===== config.mk =====
export PLATFORM = asap7
export DESIGN_NAME = avmm_align_pipe_bridge
export DESIGN_NICKNAME = d
export VERILOG_FILES = /design/src/rtl/avmm_align_pkg.sv /design/src/rtl/avmm_timeout_ctr.sv /design/src/rtl/avmm_align_pipe_bridge.sv
export SDC_FILE = /design/constraint.sdc
export NUM_CORES = 1
export LEC_CHECK = 0
export BUFFER_PORTS_ARGS = -buffer_cell BUFx2_ASAP7_75t_R
export CAP_MARGIN = 25
export CORE_MARGIN = 1
export CORE_UTILIZATION = 55
export CORNER = TC
export DETAILED_ROUTE_END_ITERATION = 7
export PLACE_DENSITY = 0.87
export SLEW_MARGIN = 5
export SYNTH_ARGS = -nofsm -noshare
export SYNTH_HDL_FRONTEND = slang
export SYNTH_HIERARCHICAL = 1
export SYNTH_MINIMUM_KEEP_SIZE = 0
export SYNTH_SLANG_ARGS = --single-unit

===== constraint.sdc =====
# times in ps, capacitances in fF
create_clock -name CLOCK -period 810 [get_ports CLOCK]
set_input_delay 40.5 -clock CLOCK [delete_from_list [all_inputs] [get_ports CLOCK]]
set_output_delay 40.5 -clock CLOCK [all_outputs]
set_load 2 [all_outputs]

===== src/rtl/avmm_align_pkg.sv =====
// Shared types for the AVMM alignment bridge.
//   state_t : bridge FSM states (IDLE -> ISSUE -> DONE, or IDLE -> DONE on rejection)
//   op_t    : captured upstream operation
//   DEFAULT_ERR_DATA : read data returned for rejected or abandoned reads
package avmm_align_pkg;

  typedef enum logic [1:0] {
    IDLE  = 2'd0,
    ISSUE = 2'd1,
    DONE  = 2'd2
  } state_t;

  typedef enum logic {
    OP_READ  = 1'b0,
    OP_WRITE = 1'b1
  } op_t;

  localparam logic [31:0] DEFAULT_ERR_DATA = 32'hDEADBEEF;

endpackage


===== src/rtl/avmm_timeout_ctr.sv =====
// Wait-cycle counter for the bridge's ISSUE state.
//   clk, rst : clock, synchronous active-high reset
//   load     : restart the count at zero (new transaction accepted)
//   enable   : count one more stalled cycle
//   expire   : current count has reached TIMEOUT_CYCLES-1 (never when TIMEOUT_CYCLES==0)
module avmm_timeout_ctr #(
  parameter  int TIMEOUT_CYCLES = 256,
  localparam int CW = (TIMEOUT_CYCLES < 1) ? 1 : $clog2(TIMEOUT_CYCLES + 1)
) (
  input  logic clk,
  input  logic rst,
  input  logic load,
  input  logic enable,
  output logic expire
);

  localparam int LIMIT = (TIMEOUT_CYCLES == 0) ? 0 : TIMEOUT_CYCLES - 1;

  logic [CW-1:0] cnt;

  always_ff @(posedge clk) begin
    if (rst)         cnt <= '0;
    else if (load)   cnt <= '0;
    else if (enable) cnt <= cnt + CW'(1);
  end

  // A zero limit disables the watchdog entirely.
  assign expire = (TIMEOUT_CYCLES != 0) && (cnt == CW'(LIMIT));

endmodule


===== src/rtl/avmm_align_pipe_bridge.sv =====
// Registered AVMM slave->master bridge with byte->word address translation.
// One transaction outstanding: IDLE captures the request, ISSUE drives the
// master until the downstream accepts (or the watchdog fires), DONE releases
// upstream waitrequest for exactly one cycle.
//   CLOCK / RESET          : clock, synchronous active-high reset
//   AVS_S0_*               : upstream slave port (byte addressed)
//   AVM_S0_*               : downstream master port (word addressed, all registered)
//   ERR_CLEAR              : pulse clearing the sticky flags (a same-cycle set wins)
//   ERR_ALIGN, ERR_TIMEOUT : sticky error flags
module avmm_align_pipe_bridge
  import avmm_align_pkg::*;
#(
  parameter  int                S_ADDR_W       = 10,
  parameter  int                SHIFT          = 2,
  parameter  int                DATA_W         = 32,
  parameter  bit                STRICT_ALIGN   = 1'b1,
  parameter  int                TIMEOUT_CYCLES = 256,
  parameter  logic [DATA_W-1:0] ERR_DATA       = DATA_W'(DEFAULT_ERR_DATA),
  localparam int                M_ADDR_W       = S_ADDR_W - SHIFT,
  localparam int                BE_W           = DATA_W / 8
) (
  input  logic                CLOCK,
  input  logic                RESET,
  input  logic                AVS_S0_READ,
  input  logic                AVS_S0_WRITE,
  input  logic [S_ADDR_W-1:0] AVS_S0_ADDRESS,
  input  logic [BE_W-1:0]     AVS_S0_BYTEEN,
  input  logic [DATA_W-1:0]   AVS_S0_WRITEDATA,
  output logic [DATA_W-1:0]   AVS_S0_READDATA,
  output logic                AVS_S0_WAITREQUEST,
  output logic                AVM_S0_READ,
  output logic                AVM_S0_WRITE,
  output logic [M_ADDR_W-1:0] AVM_S0_ADDRESS,
  output logic [BE_W-1:0]     AVM_S0_BYTEEN,
  output logic [DATA_W-1:0]   AVM_S0_WRITEDATA,
  input  logic [DATA_W-1:0]   AVM_S0_READDATA,
  input  logic                AVM_S0_WAITREQUEST,
  input  logic                ERR_CLEAR,
  output logic                ERR_ALIGN,
  output logic                ERR_TIMEOUT
);

  localparam logic [S_ADDR_W-1:0] LOW_MASK = S_ADDR_W'((1 << SHIFT) - 1);

  state_t state;
  op_t    op;

  logic req;
  op_t  req_op;
  logic misaligned;
  logic tmo_load, tmo_en, tmo_expire;
  logic set_align, set_tmo;

  assign req = AVS_S0_READ | AVS_S0_WRITE;
  // Read and write together is illegal upstream; the write takes precedence.
  assign req_op     = AVS_S0_WRITE ? OP_WRITE : OP_READ;
  assign misaligned = STRICT_ALIGN && ((AVS_S0_ADDRESS & LOW_MASK) != '0);

  assign tmo_load  = (state == IDLE) && req;
  assign tmo_en    = (state == ISSUE) && AVM_S0_WAITREQUEST;
  assign set_align = (state == IDLE) && req && misaligned;
  assign set_tmo   = (state == ISSUE) && AVM_S0_WAITREQUEST && tmo_expire;

  avmm_timeout_ctr #(
    .TIMEOUT_CYCLES(TIMEOUT_CYCLES)
  ) u_tmo (
    .clk   (CLOCK),
    .rst   (RESET),
    .load  (tmo_load),
    .enable(tmo_en),
    .expire(tmo_expire)
  );

  always_ff @(posedge CLOCK) begin
    if (RESET) begin
      state              <= IDLE;
      op                 <= OP_READ;
      AVS_S0_WAITREQUEST <= 1'b1;
      AVS_S0_READDATA    <= '0;
      AVM_S0_READ        <= 1'b0;
      AVM_S0_WRITE       <= 1'b0;
      AVM_S0_ADDRESS     <= '0;
      AVM_S0_BYTEEN      <= '0;
      AVM_S0_WRITEDATA   <= '0;
      ERR_ALIGN          <= 1'b0;
      ERR_TIMEOUT        <= 1'b0;
    end else begin
      // Sticky flags: a new error in the clearing cycle keeps the flag set.
      ERR_ALIGN   <= set_align | (ERR_ALIGN & ~ERR_CLEAR);
      ERR_TIMEOUT <= set_tmo | (ERR_TIMEOUT & ~ERR_CLEAR);

      case (state)
        IDLE: begin
          if (req) begin
            op               <= req_op;
            AVM_S0_ADDRESS   <= AVS_S0_ADDRESS[S_ADDR_W-1:SHIFT];
            AVM_S0_BYTEEN    <= AVS_S0_BYTEEN;
            AVM_S0_WRITEDATA <= AVS_S0_WRITEDATA;
            if (misaligned) begin
              // Rejected locally: nothing goes downstream.
              state              <= DONE;
              AVS_S0_WAITREQUEST <= 1'b0;
              if (req_op == OP_READ) AVS_S0_READDATA <= ERR_DATA;
            end else begin
              state        <= ISSUE;
              AVM_S0_READ  <= (req_op == OP_READ);
              AVM_S0_WRITE <= (req_op == OP_WRITE);
            end
          end
        end

        ISSUE: begin
          if (!AVM_S0_WAITREQUEST) begin
            state              <= DONE;
            AVS_S0_WAITREQUEST <= 1'b0;
            AVM_S0_READ        <= 1'b0;
            AVM_S0_WRITE       <= 1'b0;
            if (op == OP_READ) AVS_S0_READDATA <= AVM_S0_READDATA;
          end else if (tmo_expire) begin
            // Hung slave: abandon the access and complete upstream with error data.
            state              <= DONE;
            AVS_S0_WAITREQUEST <= 1'b0;
            AVM_S0_READ        <= 1'b0;
            AVM_S0_WRITE       <= 1'b0;
            if (op == OP_READ) AVS_S0_READDATA <= ERR_DATA;
          end
        end

        DONE: begin
          state              <= IDLE;
          AVS_S0_WAITREQUEST <= 1'b1;
        end

        default: begin
          state              <= IDLE;
          AVS_S0_WAITREQUEST <= 1'b1;
        end
      endcase
    end
  end

endmodule


==> results of run 1 <==
[kinds of logic (layout without fill, tap and decap cells)]
family | after synthesis | in the layout | synth area share
xor gates and xnor gates | 2 | 2 | 0.00557
DFF | 93 | 93 | 0.471
buffers and inverters | 129 | 294 | 0.125
AOI/OAI and AO/OA | 95 | 95 | 0.193
and+or+nand+nor | 128 | 128 | 0.206
[synth_stat cells (5+ instances only)]
master    instances
OA211x2          70
NAND2x1           8
AND2x2            5
DFFHQNx1         93
BUFx6f            6
AND3x1            5
BUFx2            15
OAI21x1          13
INVx1            98
OR2x2            53
OR4x1            13
OR3x1            32
BUFx3             6
[cell type report]
| type | count | area [um2] | area share |
|---|---|---|---|
| multi-input combinational | 225 | 23.3 | 0.326 |
| clock buffer | 13 | 1.12 | 0.0157 |
| inverter | 101 | 4.56 | 0.0639 |
| sequential | 93 | 27.1 | 0.380 |
| clock inverter | 1 | 0.0729 | 0.00102 |
| tap | 74 | 2.16 | 0.0302 |
| timing repair buffer | 179 | 13.1 | 0.183 |
[worst paths after layout]
path	end	slack [ps]	startpoint	depth (start not counted)
max	AVS_S0_READDATA[16]$_SDFFE_PP0P_	417	u_tmo/cnt[4]$_SDFFE_PP0P_	8
min	state[1]$_SDFFE_PP0P_	9	AVS_S0_ADDRESS[1]	3
max reg2reg	AVS_S0_READDATA[16]$_SDFFE_PP0P_	417	u_tmo/cnt[4]$_SDFFE_PP0P_	8
min reg2reg	AVM_S0_WRITE$_SDFFE_PP0P_	64	AVM_S0_WRITE$_SDFFE_PP0P_	3
[sequential cells by signal, indices dropped and copies added, names as in the netlist]
register            count
AVM_S0_WRITEDATA       32
AVS_S0_READDATA        32
u_tmo/cnt               9
AVM_S0_ADDRESS          8
AVM_S0_BYTEEN           4
state                   2
AVM_S0_READ             1
AVM_S0_WRITE            1
AVS_S0_WAITREQUEST      1
ERR_ALIGN               1
ERR_TIMEOUT             1
op                      1
[power groups by stage]
stage / registers, uW / clock network, uW / logic [uW]
floorplan: 161 / 0 / 51.4
global placement: 161 / 0 / 70.0
detailed placement: 161 / 0 / 70.7
CTS: 155 / 63.6 / 72.2
global route: 156 / 68.4 / 75.8
finish: 155 / 63.2 / 71.9
[worst max-delay path, delay by kind of cell, from the launching register on]
kind	cells	cell delay (ps)
AND/OR/NAND/NOR	6	238
flip-flops	1	69
AO/OA/AOI/OAI	1	48
buffers and inverters	1	13
[per-layer routing]
layer  vias up  track usage  wire length, um
M5           0       0.0426               68
M4          77       0.0454              168
M7           -            0                0
M6           0            0                0
M2        2249        0.232              467
M3         364        0.180              516
M1        1778            -                -
[stage by stage]
| stage | power (uW) | cells |
|---|---|---|
| after floorplan | 212 | 447 |
| after global placement | 231 | 658 |
| after detailed placement | 232 | 658 |
| after CTS | 291 | 686 |
| after global routing | 300 | 686 |
| final | 290 | 686 |
==> metrics.txt, run 1 <==
Max-cap violations 0; vias in the first global route 4329; Slew Limit Fails 0; Synth Instances 447; global-route wire length before repair 2000 um; Worst VDD drop 0.00189 V; Worst Skew 6.74 ps; Synth top area share 0.471; Syn Std Cell Area 57.6 um2; sequential fraction of the synthesis area 0.471; fill count 508; CTS Buf Count 9; num rows 37; outcome completed; hold_buf cts 14; vias per inst 6.51; core area 102 um2; Gate power share 0.248; fmax 2540 MHz; drt drc 0; DR WL/cell 1.78 um; via count 4468; Sw Ratio 0.282; sequential share of power 0.535; Hold Worst Slack 8.89 ps; die width 12.2 um; most repeated library cell on the critical path OR3x1; Worst Path Max Fanout 32; Worst Setup Path Type flop to flop; I/O pin total 165; PortBufs 164; leakage power 0.0633 uW; Required @ worst endpoint 861 ps; Place WS 424 ps; post-route cell area 71.4 um2; CP Cell Sequence OR3x1 > OR2x2 > OR4x1 > INVx1 > OR3x1 > NAND3x2 > NOR2x2 > OA211x2; Hold Path Class input port to flop; Antenna diodes 0; Area Growth Syn to Fin 24.0%; Placer Congestion 0.545; Arr. time, crit path 444 ps; relative max-transition margin 0.467; worst skew pair latency 66 ps; Synth cell types 32; yosys warns 33; Critical Path Slowest Stage Cell DFFHQNx1; RSZ-0062 raised after global routing no; Startpoint Class flop; Nets 693; slowest stage delay, CP 69 ps; Post-CTS Setup Repair Bufs 0; CTS tree done; critical path endpoint category flop; leading cell type in the layout, fill and taps excluded BUFx2; TNS Setup 0 ps; main flop type after synthesis DFFHQNx1; Iteration-0 DRC Markers 99; Yosys reg bits 93; worst setup margin 417 ps; hpwl dp 898 um; CTS max path bufs 2; Die ar. 150 um2; clock share of power 0.218; placed cell areas 69.2 um2; number of iterations in the first detailed-routing pass 3; Hold Fails Final Rpt 0; largest net degree at the start of global routing 48; initial core utilization 0.565; power per cell area 4070 mW/mm2; root buffer cell BUFx2; Cell Int Power 208 uW; clock slew at reported path FFs 42 ps; cts repair resizes 0; most frequent cells in the layout BUFx2 (189), INVx1 (98), DFFHQNx1 (93); die extent in y 12.2 um; gr ovfl total 0; share of cells above drive strength 1 0.554; CTS sink count 93; fin crit share 0.485; net count after synthesis 531; ys async rst share 0; CTS H-tree depth 3; Slew @ Worst Pin 171 ps; Psw 82.0 uW; Synth area leader DFFHQNx1; Routed Antenna Nets 0; Final setup violation count 0; ranking of synthesized cells by area DFFHQNx1 (47%), OA211x2 (14%), OR2x2 (8.1%); WL final 1220 um; Total GRT Usage 0.101; crit path time final 393 ps; final core occ 0.700; Mean Syn Cell Area 0.129 um2
Power figures use the tool's default switching activity.
==> inputs of run 2 (changes only) <==
--- a/config.mk
+++ b/config.mk
@@ -8,10 +8,10 @@
 export BUFFER_PORTS_ARGS = -buffer_cell BUFx2_ASAP7_75t_R
 export CAP_MARGIN = 25
 export CORE_MARGIN = 1
-export CORE_UTILIZATION = 55
+export CORE_UTILIZATION = 46
 export CORNER = TC
 export DETAILED_ROUTE_END_ITERATION = 7
-export PLACE_DENSITY = 0.87
+export PLACE_DENSITY = 0.78
 export SLEW_MARGIN = 5
 export SYNTH_ARGS = -nofsm -noshare
 export SYNTH_HDL_FRONTEND = slang
==> constraint.sdc (replaced) <==
# times in ps, capacitances in fF
create_clock -name CLOCK -period 330 [get_ports CLOCK]
set_input_delay 16.5 -clock CLOCK [delete_from_list [all_inputs] [get_ports CLOCK]]
set_output_delay 16.5 -clock CLOCK [all_outputs]
set_load 2 [all_outputs]
==> run 2 against run 1 <==
  * First-iteration DRC count down 1.0%
  * Wire length up 13%
  * Worst setup slack worse by 410 ps
  * Critical path type unchanged
  * Highest routed layer unchanged
==> metrics.txt, run 2 (same netlist as run 1, synthesis figures left out) <==
I/O pin total 165 (unchanged); global-route wire length before repair 2090 um (+4.6%); crit path time final 322 ps (-70.9 ps); CTS Buf Count 9 (unchanged); Final setup violation count 0 (unchanged); Sw Ratio 0.267 (-0.0156); worst skew pair latency 66 ps (about the same); num rows 41 (+11%); Placer Congestion 0.534 (-2.1%); Hold Worst Slack 3.90 ps (-4.99 ps); outcome completed; Worst Setup Path Type flop to flop; PortBufs 164 (unchanged); Worst Path Max Fanout 12 (-63%); root buffer cell BUFx4; number of iterations in the first detailed-routing pass 4 (+1); Startpoint Class flop; relative max-transition margin 0.701 (+0.234); leakage power 0.0742 uW (+17%); Antenna diodes 0 (unchanged); Slew @ Worst Pin 95.8 ps (-74.8 ps); Arr. time, crit path 377 ps (-67 ps); RSZ-0062 raised after global routing yes; Hold Fails Final Rpt 0 (unchanged); Total GRT Usage 0.0908 (-0.0101); TNS Setup 0 ps (unchanged); Gate power share 0.236 (-0.012); core area 123 um2 (+21%); CTS max path bufs 2 (unchanged); fin crit share 0.976 (+0.491); die extent in y 13.2 um (+7.8%); die width 13.2 um (+7.8%); largest registers AVM_S0_WRITEDATA x32, AVS_S0_READDATA x32, u_tmo/cnt x9; Worst Skew 3.98 ps (-2.76 ps); initial core utilization 0.468 (-0.0972); DR WL/cell 1.74 um (-2.2%); drt drc 0 (unchanged); Nets 790 (+14%); Required @ worst endpoint 385 ps (-476 ps); Worst VDD drop 0.00725 V (+280%); vias in the first global route 4522 (+4.5%); Iteration-0 DRC Markers 98 (-1.0%); Hold Path Class input port to flop; Cell Int Power 627 uW (+200%); via count 4895 (+9.6%); vias per inst 6.17 (-5.2%); gr ovfl total 0 (unchanged); Routed Antenna Nets 0 (unchanged); hpwl dp 891 um (-0.70%); CTS tree done; share of cells above drive strength 1 0.616 (+0.0621); power per cell area 10600 mW/mm2 (+160%); Die ar. 174 um2 (+16%); WL final 1380 um (+13%); fmax 3110 MHz (+22%); clock slew at reported path FFs 29 ps (-13 ps); CTS H-tree depth 3 (unchanged); Psw 228 uW (+180%); CTS sink count 93 (unchanged); dpl cells 674 (+2.4%); Max-cap violations 0 (unchanged); most frequent cells in the layout BUFx2 (259), INVx1 (98), DFFHQNx1 (93); sequential share of power 0.446 (-0.089); post-route insts no fill 793 (+16%); largest net degree at the start of global routing 58 (+21%); clock share of power 0.317 (+0.099); Area Growth Syn to Fin 40.1%; leading cell type in the layout, fill and taps excluded BUFx2; Slew Limit Fails 0 (unchanged); critical path endpoint category flop
run 2: per-stage QoR:
step / worst slack (ps) / cell area, um2 / util / power (uW)
after floorplan: 1.93 / 57.6 / - / 521
after global placement: 2.72 / 70.3 / 0.571 / 572
after detailed placement: -1.94 / 70.3 / 0.571 / 573
after CTS: -0.660 / 77.1 / 0.626 / 846
after global routing: -2.89 / 80.7 / 0.655 / 879
final: 7.96 / 80.7 / 0.655 / 856
run 2: area by class of cell:
class	instances	area, um2
well taps	82	2.39
clock buffers	13	2.35
flip-flops and latches	93	27.1
inverters	101	4.56
multi-input cells	226	23.4
repair buffers	275	20.5
clock inverters	3	0.306
fillers	576	42.5
run 2: metal layers:
| metal | global-route usage | vias to the layer above | routed length, um |
|---|---|---|---|
| M1 | - | 1975 | - |
| M2 | 0.207 | 2502 | 538 |
| M3 | 0.165 | 337 | 634 |
| M4 | 0.0389 | 81 | 140 |
| M5 | 0.0384 | 0 | 66 |
| M6 | 0 | 0 | 0 |
| M7 | 0 | - | 0 |
run 2: power groups by stage:
stage | clock network [uW] | logic, uW | registers [uW]
after floorplan | 0 | 126 | 395
after global placement | 0 | 176 | 396
after detailed placement | 0 | 177 | 396
after CTS | 273 | 190 | 382
after global routing | 284 | 212 | 383
final | 272 | 202 | 382
run 2: path summary, 6_finish.rpt:
path	startpoint	end	slack, ps	depth (start not counted)
worst max register to register	u_tmo/cnt[5]$_SDFFE_PP0P_	AVS_S0_READDATA[2]$_SDFFE_PP0P_	8	9
worst min-delay path	AVS_S0_ADDRESS[2]	AVM_S0_ADDRESS[0]$_SDFFE_PP0P_	4	3
worst min register to register	AVM_S0_READ$_SDFFE_PP0P_	AVM_S0_READ$_SDFFE_PP0P_	64	3
worst max-delay path	u_tmo/cnt[5]$_SDFFE_PP0P_	AVS_S0_READDATA[2]$_SDFFE_PP0P_	8	9
run 2: critical path, stage by stage (launching register included):
cell	delay, ps
DFFHQNx1	57
OR3x1	39
OR2x2	30
OR4x1	34
INVx1	12
OR3x1	29
NAND3x2	22
BUFx6f	26
NOR2x2	24
OA211x2	35
run 2: repair_timing:
item / CTS / global route
gates cloned: 1 / 1
resized for setup: 0 / 3
hold buffers: 54 / 41
setup endpoints to repair: 32 / 22
pin swaps: 6 / 5
setup buffers: 1 / 5
hold endpoints to repair: 41 / 41
==> inputs of run 3 (changes only) <==
--- a/config.mk
+++ b/config.mk
@@ -5,10 +5,11 @@
 export SDC_FILE = /design/constraint.sdc
 export NUM_CORES = 1
 export LEC_CHECK = 0
+export ABC_AREA = 1
 export BUFFER_PORTS_ARGS = -buffer_cell BUFx2_ASAP7_75t_R
 export CAP_MARGIN = 25
 export CORE_MARGIN = 1
-export CORE_UTILIZATION = 46
+export CORE_UTILIZATION = 48
 export CORNER = TC
 export DETAILED_ROUTE_END_ITERATION = 7
 export PLACE_DENSITY = 0.78
==> run 3 against run 2 <==
  * Total power increased by 17%
  * Synthesized cell count increased by 16%
  * Via count increased by 16%
  * First-iteration DRC count decreased by 6.1%
  * Area after synthesis increased by 27%
  * Largest cell class is now multi-input combinational cells
  * Combinational power increased by 79%
==> metrics.txt, run 3 <==
outcome completed; Total GRT Usage 0.101 (+0.00986); adder-cell share of the synthesized area 0 (unchanged); M4 GRT Util 0.0434 (+0.00453); Max-cap violations 0 (unchanged); cts repair resizes 0 (unchanged); Nets 868 (+9.9%); yosys warns 33 (unchanged); Die ar. 206 um2 (+19%); placed cell areas 85.4 um2 (+21%); die extent in y 14.4 um (+8.9%); critical path endpoint category flop; vias per inst 6.44 (+4.4%); core area 150 um2 (+21%); post-route cell area 95.9 um2 (+19%); Reg2Reg Setup Slack 20 ps (+12 ps); Placer Congestion 0.555 (+4.0%); WL final 1700 um (+23%); PortBufs 164 (unchanged); via count 5664 (+16%); sequential fraction of the synthesis area 0.370 (-0.101); share of cells above drive strength 1 0.583 (-0.0330); net count after synthesis 603 (+14%); main flop type after synthesis DFFHQNx1; largest family of logic cells by synthesized area compound AO/OA/AOI/OAI gates; Iteration-0 DRC Markers 92 (-6.1%); Area Growth Syn to Fin 30.8%; CTS max path bufs 2 (unchanged); Hold Path Class input port to flop; leading cell type in the layout, fill and taps excluded BUFx2; Antenna diodes 0 (unchanged); Yosys reg bits 93 (unchanged); post-route insts no fill 879 (+11%); Synth area leader DFFHQNx1; ranking of synthesized cells by area DFFHQNx1 (37%), NAND3x2 (13%), OA21x2 (13%); most frequent cells in the layout BUFx2 (278), DFFHQNx1 (93), INVx1 (93); DR WL/cell 1.93 um (+11%); Hold Fails Final Rpt 0 (unchanged); root buffer cell BUFx4; fin crit share 0.939 (-0.0372); Routed Antenna Nets 0 (unchanged); vias in the first global route 5748 (+27%); ys async rst share 0 (unchanged); worst skew pair latency 66 ps (about the same); Final setup violation count 0 (unchanged); gr ovfl total 0 (unchanged); dpl cells 749 (+11%); most frequent cells after synthesis DFFHQNx1 (93), INVx1 (93), OA21x2 (91); M2 GRT Util 0.205 (-0.00264); Worst Path Max Fanout 14 (+2); CTS tree done; Worst VDD drop 0.00301 V (-58%); global-route wire length before repair 2720 um (+30%); hpwl dp 1090 um (+22%); TNS Setup 0 ps (unchanged); Slew @ Worst Pin 178 ps (+82.3 ps); largest net degree at the start of global routing 47 (-19%); crit path time final 310 ps (-12.3 ps); compound-gate portion of the synthesized area 0.262 (+0.0696); Required @ worst endpoint 381 ps (-5 ps); Synth top area share 0.370 (-0.101); initial core utilization 0.490 (+0.0225); Syn Std Cell Area 73.3 um2 (+27%); RSZ-0062 raised after global routing no; number of iterations in the first detailed-routing pass 6 (+2); Worst Skew 4.22 ps (+0.241 ps); Post-CTS Setup Repair Bufs 0 (-1); I/O pin total 165 (unchanged); relative max-transition margin 0.443 (-0.257); leakage power 0.0818 uW (+10%); Place WS 29.4 ps (+31.4 ps); CTS sink count 93 (unchanged); Synth Instances 519 (+16%); die width 14.4 um (+8.9%); power per cell area 10500 mW/mm2 (-1.4%); hold_buf cts 106 (+96%); num rows 45 (+9.8%); Startpoint Class flop; GR peak layer M3; GR Util M3 0.206 (+0.0414); fmax 3230 MHz (+4.0%); Simple-Gate Fraction of Synth Area 0.245 (+0.0383); CTS H-tree depth 3 (unchanged); Arr. time, crit path 360 ps (-17 ps); largest registers AVM_S0_WRITEDATA x32, AVS_S0_READDATA x32, u_tmo/cnt x9; drt drc 0 (unchanged); Synth cell types 26 (-19%); Worst Setup Path Type flop to flop; Mean Syn Cell Area 0.141 um2 (+9.7%); xor/xnor share of the synthesized area 0 (-0.00557); CTS Buf Count 9 (unchanged); clock slew at reported path FFs 31 ps (+2 ps); worst setup margin 20.2 ps (+12.3 ps); Slew Limit Fails 0 (unchanged)
[run 3: changes by cell type in the layout (fill, tap and decap cells not counted), sizes merged, moves of 5 or more]
cell / before / now
NOR2: 6 / 23
AOI21: 3 / 37
BUF: 288 / 306
OAI21: 13 / 39
OR2: 53 / 0
OA21: 4 / 91
OA211: 70 / 0
OR4: 13 / 24
NAND3: 1 / 35
OR3: 34 / 0
AND3: 7 / 13
AO21: 1 / 6
[run 3: stage by stage]
stage | utilization | power (uW) | hold WS, ps
global placement | 0.571 | 745 | 43.8
finish | 0.641 | 1000 | 3.02
global route | 0.641 | 1030 | -0.721
floorplan | - | 687 | 27.3
CTS | 0.637 | 1000 | 0.245
detailed placement | 0.571 | 749 | 44.0
[run 3: report_power, final]
group | internal (uW) | switching, uW
registers | 388 | 12.7
clock network | 117 | 123
logic | 156 | 206
total | 661 | 342
[run 3: layout make-up]
type | count | area (um2)
clock buffer | 11 | 1.79
clock inverter | 5 | 0.437
fill | 709 | 53.7
inverter | 97 | 4.42
multi-input combinational | 288 | 37.2
sequential | 93 | 27.1
tap | 90 | 2.62
timing repair buffer | 295 | 22.3
[run 3: worst max-delay path, cell delays in order, from the launching register on]
cell	delay, ps
DFFHQNx1	73
NOR2x2	26
NAND2x2	15
INVx3	11
AND4x1	48
NOR2x2	22
NOR2x2	18
BUFx6f	40
NAND3x1	17
AOI21x1	15
[run 3: final timing paths]
kind	start	cells past startpoint	end
worst max-delay path	u_tmo/cnt[4]$_SDFFE_PP0P_	9	AVS_S0_READDATA[4]$_SDFFE_PP0P_
worst min-delay path	AVS_S0_WRITEDATA[5]	4	AVM_S0_WRITEDATA[5]$_SDFFE_PP0P_
worst max register to register	u_tmo/cnt[4]$_SDFFE_PP0P_	9	AVS_S0_READDATA[4]$_SDFFE_PP0P_
worst min register to register	u_tmo/cnt[1]$_SDFFE_PP0P_	1	u_tmo/cnt[1]$_SDFFE_PP0P_
[run 3: logic make-up (layout without fill, tap and decap cells)]
group	count (synthesis)	in the layout
simple gates	111	111
buf+inv	138	408
flops	93	93
compound gates	177	177
[run 3: metal layers]
metal / routed length, um / part of all wire
M5: 71 / 0.042
M4: 194 / 0.11
M7: 0 / 0
M6: 0 / 0
M3: 848 / 0.50
M2: 585 / 0.34
